<file path="src/rtl/led_strip_sequencer.sv">
// rtl/led_strip_sequencer.sv - frame sequencer feeding an xx6812 bit encoder from pixel RAM
//
// Walks NUM_LEDS pixel words out of a synchronous pixel RAM, loads each word into
// the encoder, releases the encoder for one 24-bit transmission and waits for its
// done flag before moving on. After the last pixel the line is held idle for the
// latch gap and a one-cycle frame_done is issued. A SEND timeout keeps a stuck
// encoder from hanging the frame.
//
// Ports:
//   clock_3mhz             bit-segment clock, shared with the encoder
//   reset_n                asynchronous active-low reset
//   start                  single-cycle frame request
//   busy                   high from start acceptance until frame_done
//   frame_done             one-cycle pulse at the end of a frame
//   error                  sticky encoder-timeout flag, cleared on accepted start
//   pixel_address          pixel RAM read address
//   pixel_data             pixel RAM read data, valid one cycle after pixel_address
//   encoder_counter_reset  active-high hold/restart for the encoder (low only in SEND)
//   encoder_data           registered parallel word to the encoder
//   encoder_done           encoder transmission-complete flag
//   led_index              index of the pixel currently in flight
module led_strip_sequencer #(
    parameter int NUM_LEDS     = 64,
    parameter int ADDR_WIDTH   = 6,
    parameter int LATCH_CYCLES = 300,
    parameter int SEND_TIMEOUT = 128
) (
    input  logic                  clock_3mhz,
    input  logic                  reset_n,
    input  logic                  start,
    output logic                  busy,
    output logic                  frame_done,
    output logic                  error,
    output logic [ADDR_WIDTH-1:0] pixel_address,
    input  logic [23:0]           pixel_data,
    output logic                  encoder_counter_reset,
    output logic [23:0]           encoder_data,
    input  logic                  encoder_done,
    output logic [ADDR_WIDTH-1:0] led_index
);

    localparam int LATCH_WIDTH = $clog2(LATCH_CYCLES + 1);
    localparam int SEND_WIDTH  = $clog2(SEND_TIMEOUT + 1);

    localparam logic [ADDR_WIDTH-1:0]  LAST_INDEX = ADDR_WIDTH'(NUM_LEDS - 1);
    localparam logic [LATCH_WIDTH-1:0] LATCH_LAST = LATCH_WIDTH'(LATCH_CYCLES - 1);
    localparam logic [SEND_WIDTH-1:0]  SEND_LAST  = SEND_WIDTH'(SEND_TIMEOUT - 1);
    localparam logic [SEND_WIDTH-1:0]  SEND_MAX   = SEND_WIDTH'(SEND_TIMEOUT);

    typedef enum logic [2:0] {
        IDLE,
        FETCH,
        LOAD,
        SEND,
        LATCH
    } state_t;

    state_t                 state;
    state_t                 state_next;
    logic                   busy_next;
    logic                   frame_done_next;
    logic                   error_next;
    logic [ADDR_WIDTH-1:0]  index;
    logic [ADDR_WIDTH-1:0]  index_next;
    logic [23:0]            encoder_data_next;
    logic [SEND_WIDTH-1:0]  send_count;
    logic [SEND_WIDTH-1:0]  send_count_next;
    logic [LATCH_WIDTH-1:0] latch_count;
    logic [LATCH_WIDTH-1:0] latch_count_next;

    // The RAM address and the in-flight index always move together.
    assign pixel_address = index;
    assign led_index     = index;

    always_ff @(posedge clock_3mhz or negedge reset_n) begin
        if (!reset_n) begin
            state                 <= IDLE;
            busy                  <= 1'b0;
            frame_done            <= 1'b0;
            error                 <= 1'b0;
            index                 <= '0;
            encoder_data          <= '0;
            encoder_counter_reset <= 1'b1;
            send_count            <= '0;
            latch_count           <= '0;
        end else begin
            state                 <= state_next;
            busy                  <= busy_next;
            frame_done            <= frame_done_next;
            error                 <= error_next;
            index                 <= index_next;
            encoder_data          <= encoder_data_next;
            // Registered from the next state so the encoder is released exactly
            // for the cycles the FSM spends in SEND.
            encoder_counter_reset <= (state_next != SEND);
            send_count            <= send_count_next;
            latch_count           <= latch_count_next;
        end
    end

    always_comb begin
        state_next        = state;
        busy_next         = busy;
        frame_done_next   = 1'b0;
        error_next        = error;
        index_next        = index;
        encoder_data_next = encoder_data;
        send_count_next   = '0;
        latch_count_next  = '0;

        case (state)
            IDLE: begin
                // A start coinciding with the frame_done pulse is dropped.
                if (start && !frame_done) begin
                    error_next = 1'b0;
                    index_next = '0;
                    busy_next  = 1'b1;
                    state_next = FETCH;
                end
            end

            FETCH: begin
                state_next = LOAD;
            end

            LOAD: begin
                encoder_data_next = pixel_data;
                state_next        = SEND;
            end

            SEND: begin
                send_count_next = (send_count == SEND_MAX) ? send_count : send_count + 1'b1;
                // send_count is 0 on the first SEND cycle, where encoder_done may
                // still be left over from the previous pixel.
                if (send_count != '0 && encoder_done) begin
                    if (index == LAST_INDEX) begin
                        state_next = LATCH;
                    end else begin
                        index_next = index + 1'b1;
                        state_next = FETCH;
                    end
                end else if (send_count == SEND_LAST) begin
                    error_next = 1'b1;
                    state_next = LATCH;
                end
            end

            LATCH: begin
                if (latch_count == LATCH_LAST) begin
                    frame_done_next = 1'b1;
                    busy_next       = 1'b0;
                    state_next      = IDLE;
                end else begin
                    latch_count_next = latch_count + 1'b1;
                end
            end

            default: begin
                state_next = IDLE;
            end
        endcase
    end

endmodule

</file>
<file path="config.mk">
export PLATFORM = ihp-sg13g2
export DESIGN_NAME = led_strip_sequencer
export DESIGN_NICKNAME = d
export VERILOG_FILES = /design/src/rtl/led_strip_sequencer.sv
export SDC_FILE = /design/constraint.sdc
export NUM_CORES = 1
export LEC_CHECK = 0
export BUFFER_PORTS_ARGS = -buffer_cell sg13g2_buf_4
export CORE_ASPECT_RATIO = 1.2
export CORE_MARGIN = 30
export CORE_UTILIZATION = 47
export DETAILED_ROUTE_END_ITERATION = 8
export GPL_TIMING_DRIVEN = 0
export HOLD_SLACK_MARGIN = 0.12
export PLACE_DENSITY = 0.77
export SLEW_MARGIN = 20
export SYNTH_ARGS = -nofsm -noshare
export SYNTH_HDL_FRONTEND = slang
export SYNTH_SLANG_ARGS = --single-unit
export TNS_END_PERCENT = 50
</file>
<file path="constraint.sdc">
create_clock -name clock_3mhz -period 1 [get_ports clock_3mhz]
set_input_delay 0.05 -clock clock_3mhz [delete_from_list [all_inputs] [get_ports clock_3mhz]]
set_output_delay 0.05 -clock clock_3mhz [all_outputs]
set_load 0.1 [all_outputs]
</file>
==> results.md, run 1 <==
- Maximum VDD drop: 3.798 mV
- Post-DP Area: 5343 µm²
- Metal3 WL: 4589 µm
- Largest net degree at the start of global routing: 9
- PD cells: 626.8 nW/µm²
- Failing checks: negative setup slack
- CTS tree: done
- RePlAce Congestion: 0.5683
- Critical Path RT: 1.11 ns
- Metal4 wire len: 157 µm
- Max_cap viols: 0
- Highest-delay cell along the critical path: nor4_2
- Max-fanout violation count: 0
- Status: finished with violations
- Nature of the critical path endpoint: flip-flop
- Clock Tree Buf Depth: 2
- Vias in the first global route: 2,076
- CTS H-tree lvls: 3
- Initial antenna violation count: 0
- Clock sink total: 54
- Post-route setup slack: -0.05448 ns
- Leading cell types in the layout, fill and taps excluded: 79 x buf_4, 50 x buf_1, 36 x dfrbpq_1, 25 x dlygate4sd3_1, 24 x mux2_1
- Fmax: 0.9483 GHz
- Leading cell type in the layout, fill and taps excluded: buf_4
- Worst reg2reg setup slack: -0.05 ns
- Crit path max-delay family: simple AND/OR/NAND/NOR gates
- Initial DRT Pass Iterations: 4
- Ys Warns: 1
- Ratio of final minimum period to clock period: 105.4%
- Relative slew slack: 89.98%
- Core area: 8818 µm²
- I/O pin count: 68
- Post-Syn Area: 4266 µm²
- Least-Margin Pin Slew: 0.2513 ns
- Clock transition at path regs: 0.05 ns
- Max-slew violations: 0
- Antenna-violating nets left: 0
- Min-delay worst type: in -> reg
- GRT Total Usage: 5.825%
- Total die area: 24,160 µm²
- R2R cell count: 6
- Register area share after synthesis: 62.02%
- Kind of critical path: reg -> reg
- Setup TNS: -0.3182 ns
- Synthesized flop and latch total: 54
- Share of post-route cells with drive strength above 1: 33.62%
- Crit path to: led_index[2]$_DFFE_PN0P_
- Dominant synthesized flop cell: dfrbpq_1
- Metal2 WL: 5770 µm
- DRT Wirelength: 10,520 µm
- Setup violators final: 9
- # diodes: 0
- Syn Inst Count: 200
- Global-route wire length before repair: 15,110 µm
- Routed len/inst: 29.96 µm
- Reg2reg end: led_index[2]$_DFFE_PN0P_
- Buffers on Ports: 67
- Critical path buffers and inverters: 1
- Min Tclk post-route: 1.054 ns
- Initial Util: 48.37%
- Clock Latency Late Sink: 0.24 ns
- Final instance area: 6256 µm²
- Critical path depth in cells: 6
- 1st-iter DRT viols: 140
- Reg2Reg Launch Point: send_count[1]$_DFFE_PN0P_
- Root Driver: buf_4
- RSZ-0062 raised after global routing: yes
- Worst Path Max Fanout: 4
- Layout Area Growth over Synthesis: 46.66%
- Critical Path AT: 1.16 ns
- DR vias/cell: 5.647
- Routed vias: 1,982
- Final Hold Viols: 0
- Nets: 374
- GR Overflow Total: 0
- Crit path cell chain: nor4_2 -> a221oi_1 -> buf_1 -> nand3_1 -> nand3b_1 -> o21ai_1
- Die Height: 164.4 µm
- Row count: 27
- Die Width: 147.0 µm
- Syn avg cell area: 21.33 µm²
- Hpwl dp: 6989 µm
- CP Launch Type: flip-flop
- DRC violations left: 0
- Worst path max stage delay: 0.22 ns
- Setup crit start: send_count[1]$_DFFE_PN0P_
- Leak: 218.9 nW
- Clock skew: 0.004717 ns
- Post-synth cell types: 28
- Post-Syn Nets: 228
- Taps Inserted: 0
- CTS Buf Count: 9
## report_power, final
| group | internal [W] | switching [W] | total (W) |
|---|---|---|---|
| combinational | 0.000107 | 0.0000562 | 0.000163 |
| clock | 0.000394 | 0.000481 | 0.000876 |
| sequential | 0.00288 | 0 | 0.00288 |
| total | 0.00338 | 0.000537 | 0.00392 |
## timing repair
action,CTS,global route
setup endpoints to repair,31,31
endpoints found under the hold margin,27,0
pin swaps,8,19
resized for setup,21,12
setup buffers,12,18
hold buffers,25,0
## logic make-up after synthesis
| logic type | Yosys count | share of synthesized area (%) |
|---|---|---|
| buffers and inverters | 17 | 2.680 |
| multiplexers | 24 | 10.21 |
| flip-flops | 54 | 62.02 |
| AND/OR/NAND/NOR | 74 | 16.25 |
| XOR/XNOR | 15 | 5.104 |
| AO/OA/AOI/OAI | 16 | 3.742 |
## state kept, by name (all words and copies together) (netlist names)
| name | count |
|---|---|
| error | 1 |
| busy | 1 |
| latch_count | 9 |
| encoder_data | 24 |
| send_count | 8 |
| frame_done | 1 |
| encoder_counter_reset | 1 |
| state | 3 |
| led_index | 6 |
## worst register-to-register path, stage by stage, from the launching register on
cell	delay (ns)
dfrbpq_2	0.21
nor4_2	0.22
a221oi_1	0.18
buf_1	0.12
nand3_1	0.06
nand3b_1	0.09
o21ai_1	0.05
## routing by layer
layer	GRT usage, %	share of wire, %	vias up
Metal1	-	-	1021
Metal2	14.94	55	930
Metal3	9.091	44	31
Metal4	0	1.5	0
Metal5	0	0	-
## cell usage after synthesis (2+ instances only)
master    number  area share, %
dfrbpq_1      54             62
nor2_1        25            4.3
mux2_1        24             10
nand3_1       11            2.3
buf_1          8            1.4
nand2_1        8            1.4
o21ai_1        8            1.7
xor2_1         8            2.7
inv_1          7           0.89
xnor2_1        7            2.4
and2_1         5            1.1
nand3b_1       5            1.5
nand4_1        5            1.3
a21oi_1        4           0.85
a21o_1         2           0.60
and4_2         2           0.77
buf_2          2           0.43
nor2b_1        2           0.43
nor3_1         2           0.43
nor4_2         2            1.0
or2_1          2           0.43
## through the flow
stage	hold WS (ns)	util [%]	instances	worst slack (ns)	total power, W
after global routing	0.2616	70.95	351	-0.1431	0.004019
after detailed placement	0.2469	60.60	280	-0.2268	0.003018
after global placement	0.2449	59.53	267	-0.1468	0.003006
after CTS	0.2515	69.01	333	-0.04517	0.003936
after floorplan	0.1470	-	200	-0.1735	0.002925
final	0.2630	70.95	351	-0.05448	0.003921
## layout make-up
| type | instances | area, µm² |
|---|---|---|
| Buffer | 10 | 76.20 |
| Clock buffer | 14 | 166.9 |
| Clock inverter | 2 | 10.89 |
| Fill cell | 358 | 2562 |
| Inverter | 7 | 38.10 |
| Multi-Input combinational cell | 129 | 1551 |
| Sequential cell | 54 | 2678 |
| Timing Repair Buffer | 135 | 1735 |
## worst min-delay path by stage
| stage | start | end | slack [ns] | cells after the start |
|---|---|---|---|---|
| floorplan | reset_n | busy$_DFFE_PN0P_ | 0.15 | 0 |
| global placement | pixel_data[9] | encoder_data[9]$_DFFE_PN0P_ | 0.24 | 2 |
| detailed placement | pixel_data[15] | encoder_data[15]$_DFFE_PN0P_ | 0.25 | 2 |
| CTS | start | busy$_DFFE_PN0P_ | 0.25 | 5 |
| global route | start | led_index[5]$_DFFE_PN0P_ | 0.26 | 5 |
| finish | start | led_index[5]$_DFFE_PN0P_ | 0.26 | 5 |
Note: power is estimated with default switching activity, not from simulation.
==> run 2, diff against run 1 <==
- CELL_PAD_IN_SITES_DETAIL_PLACEMENT: unset -> 1
- CELL_PAD_IN_SITES_GLOBAL_PLACEMENT: unset -> 2
- CORE_UTILIZATION: 47 -> 32
- PLACE_DENSITY: 0.77 -> 0.72
==> run 2 against run 1 <==
Effect of this change: the run still ends with negative setup slack unresolved; setup slack worse by 0.034 ns; count of clock-buffer cells in the layout stayed put; worst hold slack lost 0.10 ns; combinational power is essentially flat; clock power grew 0.7%; core utilization fell by 22 points; non-clock buffer count up 11; flip-flop and latch count is the same; power about the same; largest cell class unchanged.
==> results.md, run 2 (synthesized netlist as in run 1, its figures left out) <==
- Share of post-route cells with drive strength above 1: 34.25% (was 33.62%)
- DRT Wirelength: 10,530 µm (was 10,520 µm)
- Crit path cell chain: nor4_2 -> buf_2 -> a221oi_1 -> buf_2 -> buf_1 -> nand3_1 -> nand3b_1 -> o21ai_1 (was nor4_2 -> a221oi_1 -> buf_1 -> nand3_1 -> nand3b_1 -> o21ai_1)
- Failing checks: negative setup slack (unchanged)
- Kind of critical path: reg -> reg (unchanged)
- Largest net degree at the start of global routing: 9 (unchanged)
- Row count: 33 (was 27)
- Critical Path AT: 1.20 ns (was 1.16 ns)
- Fmax: 0.9183 GHz (was 0.9483 GHz)
- Routed len/inst: 29.09 µm (was 29.96 µm)
- CTS Buf Count: 9 (unchanged)
- GR Overflow Total: 0 (unchanged)
- Switching part of the total: 13.80% (was 13.71%)
- Final Hold Viols: 0 (unchanged)
- I/O pin count: 68 (unchanged)
- Clock share of power: 22.5% (was 22.3%)
- Non-Filler Instances: 362 (was 351)
- Clock Latency Late Sink: 0.24 ns (about the same)
- Taps Inserted: 0 (unchanged)
- # diodes: 0 (unchanged)
- CTS tree: done (unchanged)
- Vias in the first global route: 2,089 (was 2,076)
- CP Launch Type: flip-flop (unchanged)
- Pre-CTS setup slack: -0.2584 ns (was -0.2268 ns)
- Core area: 13,110 µm² (was 8818 µm²)
- Leak: 437.0 nW (was 218.9 nW)
- Min-delay worst type: in -> async (was in -> reg)
- Buffers on Ports: 67 (unchanged)
- Nets: 385 (was 374)
- Biggest regs: encoder_data (24), latch_count (9), send_count (8) (unchanged)
- Max-fanout violation count: 0 (unchanged)
- Leading cell types in the layout, fill and taps excluded: 78 x buf_4, 57 x buf_1, 36 x dfrbpq_1, 25 x dlygate4sd3_1, 24 x mux2_1 (was 79 x buf_4, 50 x buf_1, 36 x dfrbpq_1, 25 x dlygate4sd3_1, 24 x mux2_1)
- Clock skew: 0.008172 ns (was 0.004717 ns)
- Post-route setup slack: -0.08893 ns (was -0.05448 ns)
- Nature of the critical path endpoint: flip-flop (unchanged)
- Setup violators final: 7 (was 9)
- Number of flip-flops in the largest register: 24 (unchanged)
- Clock transition at path regs: 0.06 ns (was 0.05 ns)
- Register share of total power: 73.4% (was 73.5%)
- Root Driver: buf_4 (unchanged)
- Initial Util: 32.53% (was 48.37%)
- PD cells: 616.6 nW/µm² (was 626.8 nW/µm²)
- Initial antenna violation count: 0 (unchanged)
- Max_cap viols: 0 (unchanged)
- 1st-iter DRT viols: 67 (was 140)
- Critical Path RT: 1.11 ns (about the same)
- Hpwl dp: 7410 µm (was 6989 µm)
- Routed vias: 1,955 (was 1,982)
- Final instance area: 6365 µm² (was 6256 µm²)
- Clock sink total: 54 (unchanged)
- Die Height: 186.5 µm (was 164.4 µm)
- Leading cell type in the layout, fill and taps excluded: buf_4 (unchanged)
- Post-DP Area: 5343 µm² (unchanged)
- Largest register by flop count: encoder_data (unchanged)
- Die Width: 165.4 µm (was 147.0 µm)
- Worst Path Max Fanout: 4 (unchanged)
- Initial DRT Pass Iterations: 4 (unchanged)
- CTS H-tree lvls: 3 (unchanged)
- RePlAce Congestion: 0.5110 (was 0.5683)
- Antenna-violating nets left: 0 (unchanged)
- Net switching power: 0.0005416 W (was 0.0005375 W)
- Layout Area Growth over Synthesis: 49.21% (was 46.66%)
- DR vias/cell: 5.401 (was 5.647)
- Reg area: 2678 µm² (unchanged)
- Status: finished with violations (unchanged)
- Area of the multi-input gates: 1564 µm² (was 1551 µm²)
- Logic pwr share: 4.1% (was 4.2%)
- Int Pwr: 0.003383 W (about the same)
- Fillers: 859 (was 358)
- RSZ-0062 raised after global routing: yes (unchanged)
- Worst path max stage delay: 0.20 ns (was 0.22 ns)
- Clock Tree Buf Depth: 2 (unchanged)
- Ratio of final minimum period to clock period: 108.9% (was 105.4%)
- Least-Margin Pin Slew: 0.2498 ns (was 0.2513 ns)
- Maximum VDD drop: 12.65 mV (was 3.798 mV)
- Relative slew slack: 90.04% (was 89.98%)
- Cell mode on critical path: buf_2
- GRT Total Usage: 4.605% (was 5.825%)
- Total die area: 30,840 µm² (was 24,160 µm²)
- DRC violations left: 0 (unchanged)
- Global-route wire length before repair: 15,020 µm (was 15,110 µm)
- Placed cell count: 280 (unchanged)
- Highest-delay cell along the critical path: dfrbpq_2 (was nor4_2)
- Min Tclk post-route: 1.089 ns (was 1.054 ns)
- Max-slew violations: 0 (unchanged)
==> run 2: changes by cell type in the layout (fill, tap and decap cells not counted), sizes merged <==
cell,before,now
buf,134,145
==> run 2: worst paths after layout <==
check / from / endpoint / slack [ns] / cells after the start
setup / recovery: send_count[0]$_DFFE_PN0P_ / led_index[1]$_DFFE_PN0P_ / -0.09 / 8
hold / removal: reset_n / encoder_data[8]$_DFFE_PN0P_ / 0.16 / 2
setup reg to reg: send_count[0]$_DFFE_PN0P_ / led_index[1]$_DFFE_PN0P_ / -0.09 / 8
hold reg to reg: error$_DFFE_PN0P_ / error$_DFFE_PN0P_ / 0.30 / 2
max in group asynchronous: reset_n / busy$_DFFE_PN0P_ / 0.52 / 3
min in group clock_3mhz: start / led_index[0]$_DFFE_PN0P_ / 0.22 / 5
==> run 2: layer usage <==
layer | GRT usage (%) | wire length, µm | vias up
Metal3 | 6.208 | 3698 | 16
Metal4 | 0 | 112 | 0
Metal5 | 0 | 0 | -
Metal1 | - | - | 1049
Metal2 | 12.98 | 6719 | 890
==> run 2: power groups by stage <==
stage	clock [W]	sequential, W	combinational (W)
final	0.000882	0.00288	0.000161
after global routing	0.000988	0.00288	0.000174
after CTS	0.000924	0.00288	0.000163
after detailed placement	0	0.00292	0.0000975
after global placement	0	0.00292	0.0000870
after floorplan	0	0.00292	0.00000124
==> run 2: what timing repair did <==
item / CTS / global route
gates cloned: 0 / 0
hold buffers: 25 / 0
gates resized for setup: 20 / 18
pin swaps: 11 / 16
setup buffers: 15 / 26
hold endpoints to repair: 27 / 0
endpoints found under the setup margin: 31 / 36
==> run 2: layout make-up <==
cell class,count,area share (%)
plain buffers,10,1.197
repair buffers,146,28.76
clock buffers,14,2.623
flip-flops and latches,54,42.08
clock inverters,2,0.1710
inverters,7,0.5986
multi-input cells,129,24.57
==> run 2: stage by stage <==
stage / utilization [%] / hold slack (ns) / power, W / setup TNS, ns
after CTS: 46.51 / 0.1598 / 0.003965 / -0.2525
after detailed placement: 40.75 / 0.2462 / 0.003019 / -4.884
after global placement: 40.03 / 0.2449 / 0.003009 / -2.504
after global routing: 48.54 / 0.1565 / 0.004037 / -1.434
final: 48.54 / 0.1632 / 0.003925 / -0.4796
after floorplan: - / 0.1470 / 0.002925 / -0.5277
==> run 2: worst max-delay path: cells and delay by family, from the launching register on <==
family	cells	cell delay, ns
buffers and inverters	3	0.33
flip-flops	1	0.20
AND/OR/NAND/NOR	3	0.30
AO/OA/AOI/OAI	2	0.12
==> run 3, diff against run 2 <==
- PLACE_DENSITY: 0.72 -> unset
- PLACE_DENSITY_LB_ADDON: unset -> 0.1
==> run 3 against run 2 <==
Effect of this change: core utilization up 0.46 points; clock skew down 0.0011 ns; critical path depth down 1; final area up 0.94%; critical path type unchanged; count of clock-buffer cells in the layout unchanged; the flow still finishes with violations (negative setup slack); routed wire length up 0.71%.
==> results.md, run 3 (synthesized netlist as in run 1, its figures left out) <==
- Ratio of final minimum period to clock period: 108.2% (was 108.9%)
- Antenna-violating nets left: 0 (unchanged)
- Core area: 13,110 µm² (unchanged)
- Maximum VDD drop: 5.150 mV (was 12.65 mV)
- Non-Filler Instances: 374 (was 362)
- Clock Tree Buf Depth: 2 (unchanged)
- CTS H-tree lvls: 3 (unchanged)
- Least-Margin Pin Slew: 0.2503 ns (was 0.2498 ns)
- RSZ-0062 raised after global routing: yes (unchanged)
- Number of flip-flops in the largest register: 24 (unchanged)
- Total die area: 30,840 µm² (unchanged)
- Relative slew slack: 90.02% (was 90.04%)
- Clock Latency Late Sink: 0.23 ns (was 0.24 ns)
- Share of post-route cells with drive strength above 1: 32.09% (was 34.25%)
- Min-delay worst type: in -> async (unchanged)
- Global-route wire length before repair: 15,010 µm (was 15,020 µm)
- Leading cell types in the layout, fill and taps excluded: 78 x buf_4, 72 x buf_1, 34 x dfrbpq_1, 25 x dlygate4sd3_1, 24 x mux2_1 (was 78 x buf_4, 57 x buf_1, 36 x dfrbpq_1, 25 x dlygate4sd3_1, 24 x mux2_1)
- CTS tree: done (unchanged)
- Max-fanout violation count: 0 (unchanged)
- Metal3 WL: 4923 µm (was 3698 µm)
- # diodes: 0 (unchanged)
- Metal3 global-route usage: 7.598% (was 6.208%)
- WHS: 0.2049 ns (was 0.1632 ns)
- Layout Area Growth over Synthesis: 50.62% (was 49.21%)
- I/O pin count: 68 (unchanged)
- Leading cell type in the layout, fill and taps excluded: buf_4 (unchanged)
- Total power: 0.003915 W (was 0.003925 W)
- Worst reg2reg setup slack: -0.08 ns (was -0.09 ns)
- Min Tclk post-route: 1.082 ns (was 1.089 ns)
- Largest register by flop count: encoder_data (unchanged)
- Initial DRT Pass Iterations: 2 (was 4)
- Largest net degree at the start of global routing: 9 (unchanged)
- Crit path max-delay family: simple AND/OR/NAND/NOR gates (was buffers and inverters)
- Critical path buffers and inverters: 2 (was 3)
- GR Overflow Total: 0 (unchanged)
- Nets: 397 (was 385)
- Max-slew violations: 0 (unchanged)
- Placed cell count: 280 (unchanged)
- Setup TNS: -0.1951 ns (was -0.4796 ns)
- RePlAce Congestion: 0.5554 (was 0.5110)
- Final instance area: 6425 µm² (was 6365 µm²)
- CTS Buf Count: 9 (unchanged)
- Routed vias: 1,986 (was 1,955)
- Die Width: 165.4 µm (unchanged)
- Row count: 33 (unchanged)
- Vias in the first global route: 2,119 (was 2,089)
- Routed len/inst: 28.36 µm (was 29.09 µm)
- DRT Wirelength: 10,610 µm (was 10,530 µm)
- GRT Total Usage: 4.500% (was 4.605%)
- Kind of critical path: reg -> reg (unchanged)
- Failing checks: negative setup slack (unchanged)
- Metal4 wire len: 22 µm (was 112 µm)
- PD cells: 609.4 nW/µm² (was 616.6 nW/µm²)
- Buffers on Ports: 67 (unchanged)
- Post-DP Area: 5343 µm² (unchanged)
- Worst Path Max Fanout: 4 (unchanged)
- Initial antenna violation count: 0 (unchanged)
- Busiest grt layer: Metal2 (unchanged)
- Clock sink total: 54 (unchanged)
- Metal4 Usage GRT: 0% (unchanged)
- Root Driver: buf_4 (unchanged)
- Worst path max stage delay: 0.23 ns (was 0.20 ns)
- Initial Util: 32.53% (unchanged)
- Die Height: 186.5 µm (unchanged)
- Nature of the critical path endpoint: flip-flop (unchanged)
- Taps Inserted: 0 (unchanged)
- Metal2 usage: 10.72% (was 12.98%)
- 1st-iter DRT viols: 72 (was 67)
- Clock transition at path regs: 0.05 ns (was 0.06 ns)
- Biggest regs: encoder_data (24), latch_count (9), send_count (8) (unchanged)
- Status: finished with violations (unchanged)
- Highest-delay cell along the critical path: nor4_2 (was dfrbpq_2)
- CP Launch Type: flip-flop (unchanged)
- Critical Path AT: 1.19 ns (was 1.20 ns)
- Fmax: 0.9239 GHz (was 0.9183 GHz)
- Hpwl dp: 7533 µm (was 7410 µm)
- Max_cap viols: 0 (unchanged)
- Post-route setup slack: -0.08242 ns (was -0.08893 ns)
- DR vias/cell: 5.310 (was 5.401)
- Final Hold Viols: 0 (unchanged)
- Clock skew: 0.007108 ns (was 0.008172 ns)
- DRC violations left: 0 (unchanged)
- Leak: 436.6 nW (was 437.0 nW)
- Metal2 WL: 5659 µm (was 6719 µm)
- Crit path cell chain: nor4_2 -> a221oi_1 -> buf_1 -> buf_2 -> nand3_1 -> nand3b_1 -> o21ai_1 (was nor4_2 -> buf_2 -> a221oi_1 -> buf_2 -> buf_1 -> nand3_1 -> nand3b_1 -> o21ai_1)
- Critical Path RT: 1.11 ns (about the same)
- Setup violators final: 6 (was 7)
## run 3: changes by cell type in the layout (fill, tap and decap cells not counted), moves of 2 or more
cell      delta
buf_1       +15
buf_2        -3
dfrbpq_1     -2
dfrbpq_2     +2
## run 3: cell type report
type,count,area [µm²]
multi-input combinational,129,1539
timing repair buffer,158,1912
clock inverter,2,10.89
buffer,10,76.20
fill,849,6688
clock buffer,14,166.9
inverter,7,38.10
sequential,54,2682
## run 3: final timing paths
kind                                                start                           end  depth (start not counted)
worst min register to register          error$_DFFE_PN0P_             error$_DFFE_PN0P_                          2
worst max-delay path            send_count[3]$_DFFE_PN0P_      led_index[2]$_DFFE_PN0P_                          7
worst max register to register  send_count[3]$_DFFE_PN0P_      led_index[2]$_DFFE_PN0P_                          7
min in group clock_3mhz                             start              busy$_DFFE_PN0P_                          5
max in group asynchronous                         reset_n  encoder_data[20]$_DFFE_PN0P_                          4
worst min-delay path                              reset_n      led_index[4]$_DFFE_PN0P_                          2
## run 3: routing by layer
metal | part of all wire, % | vias up
Metal1 | - | 1074
Metal2 | 53 | 907
Metal3 | 46 | 5
Metal4 | 0.21 | 0
Metal5 | 0 | -
## run 3: per-stage QoR
step | utilization, % | setup slack, ns
after floorplan | - | -0.1735
after global placement | 40.03 | -0.1709
after detailed placement | 40.75 | -0.2709
after CTS | 46.48 | -0.05386
after global routing | 49.00 | -0.1658
final | 49.00 | -0.08242
## run 3: report_power, final
part	internal, W	switching (W)	total, W
combinational	0.000107	0.0000531	0.000160
sequential	0.00288	0	0.00288
clock	0.000395	0.000478	0.000873
## run 3: repair_timing
item	CTS	global route
setup buffers	14	40
setup endpoints to repair	37	33
resized for setup	21	14
hold endpoints to repair	27	0
hold buffers	25	0
pin swaps	13	16
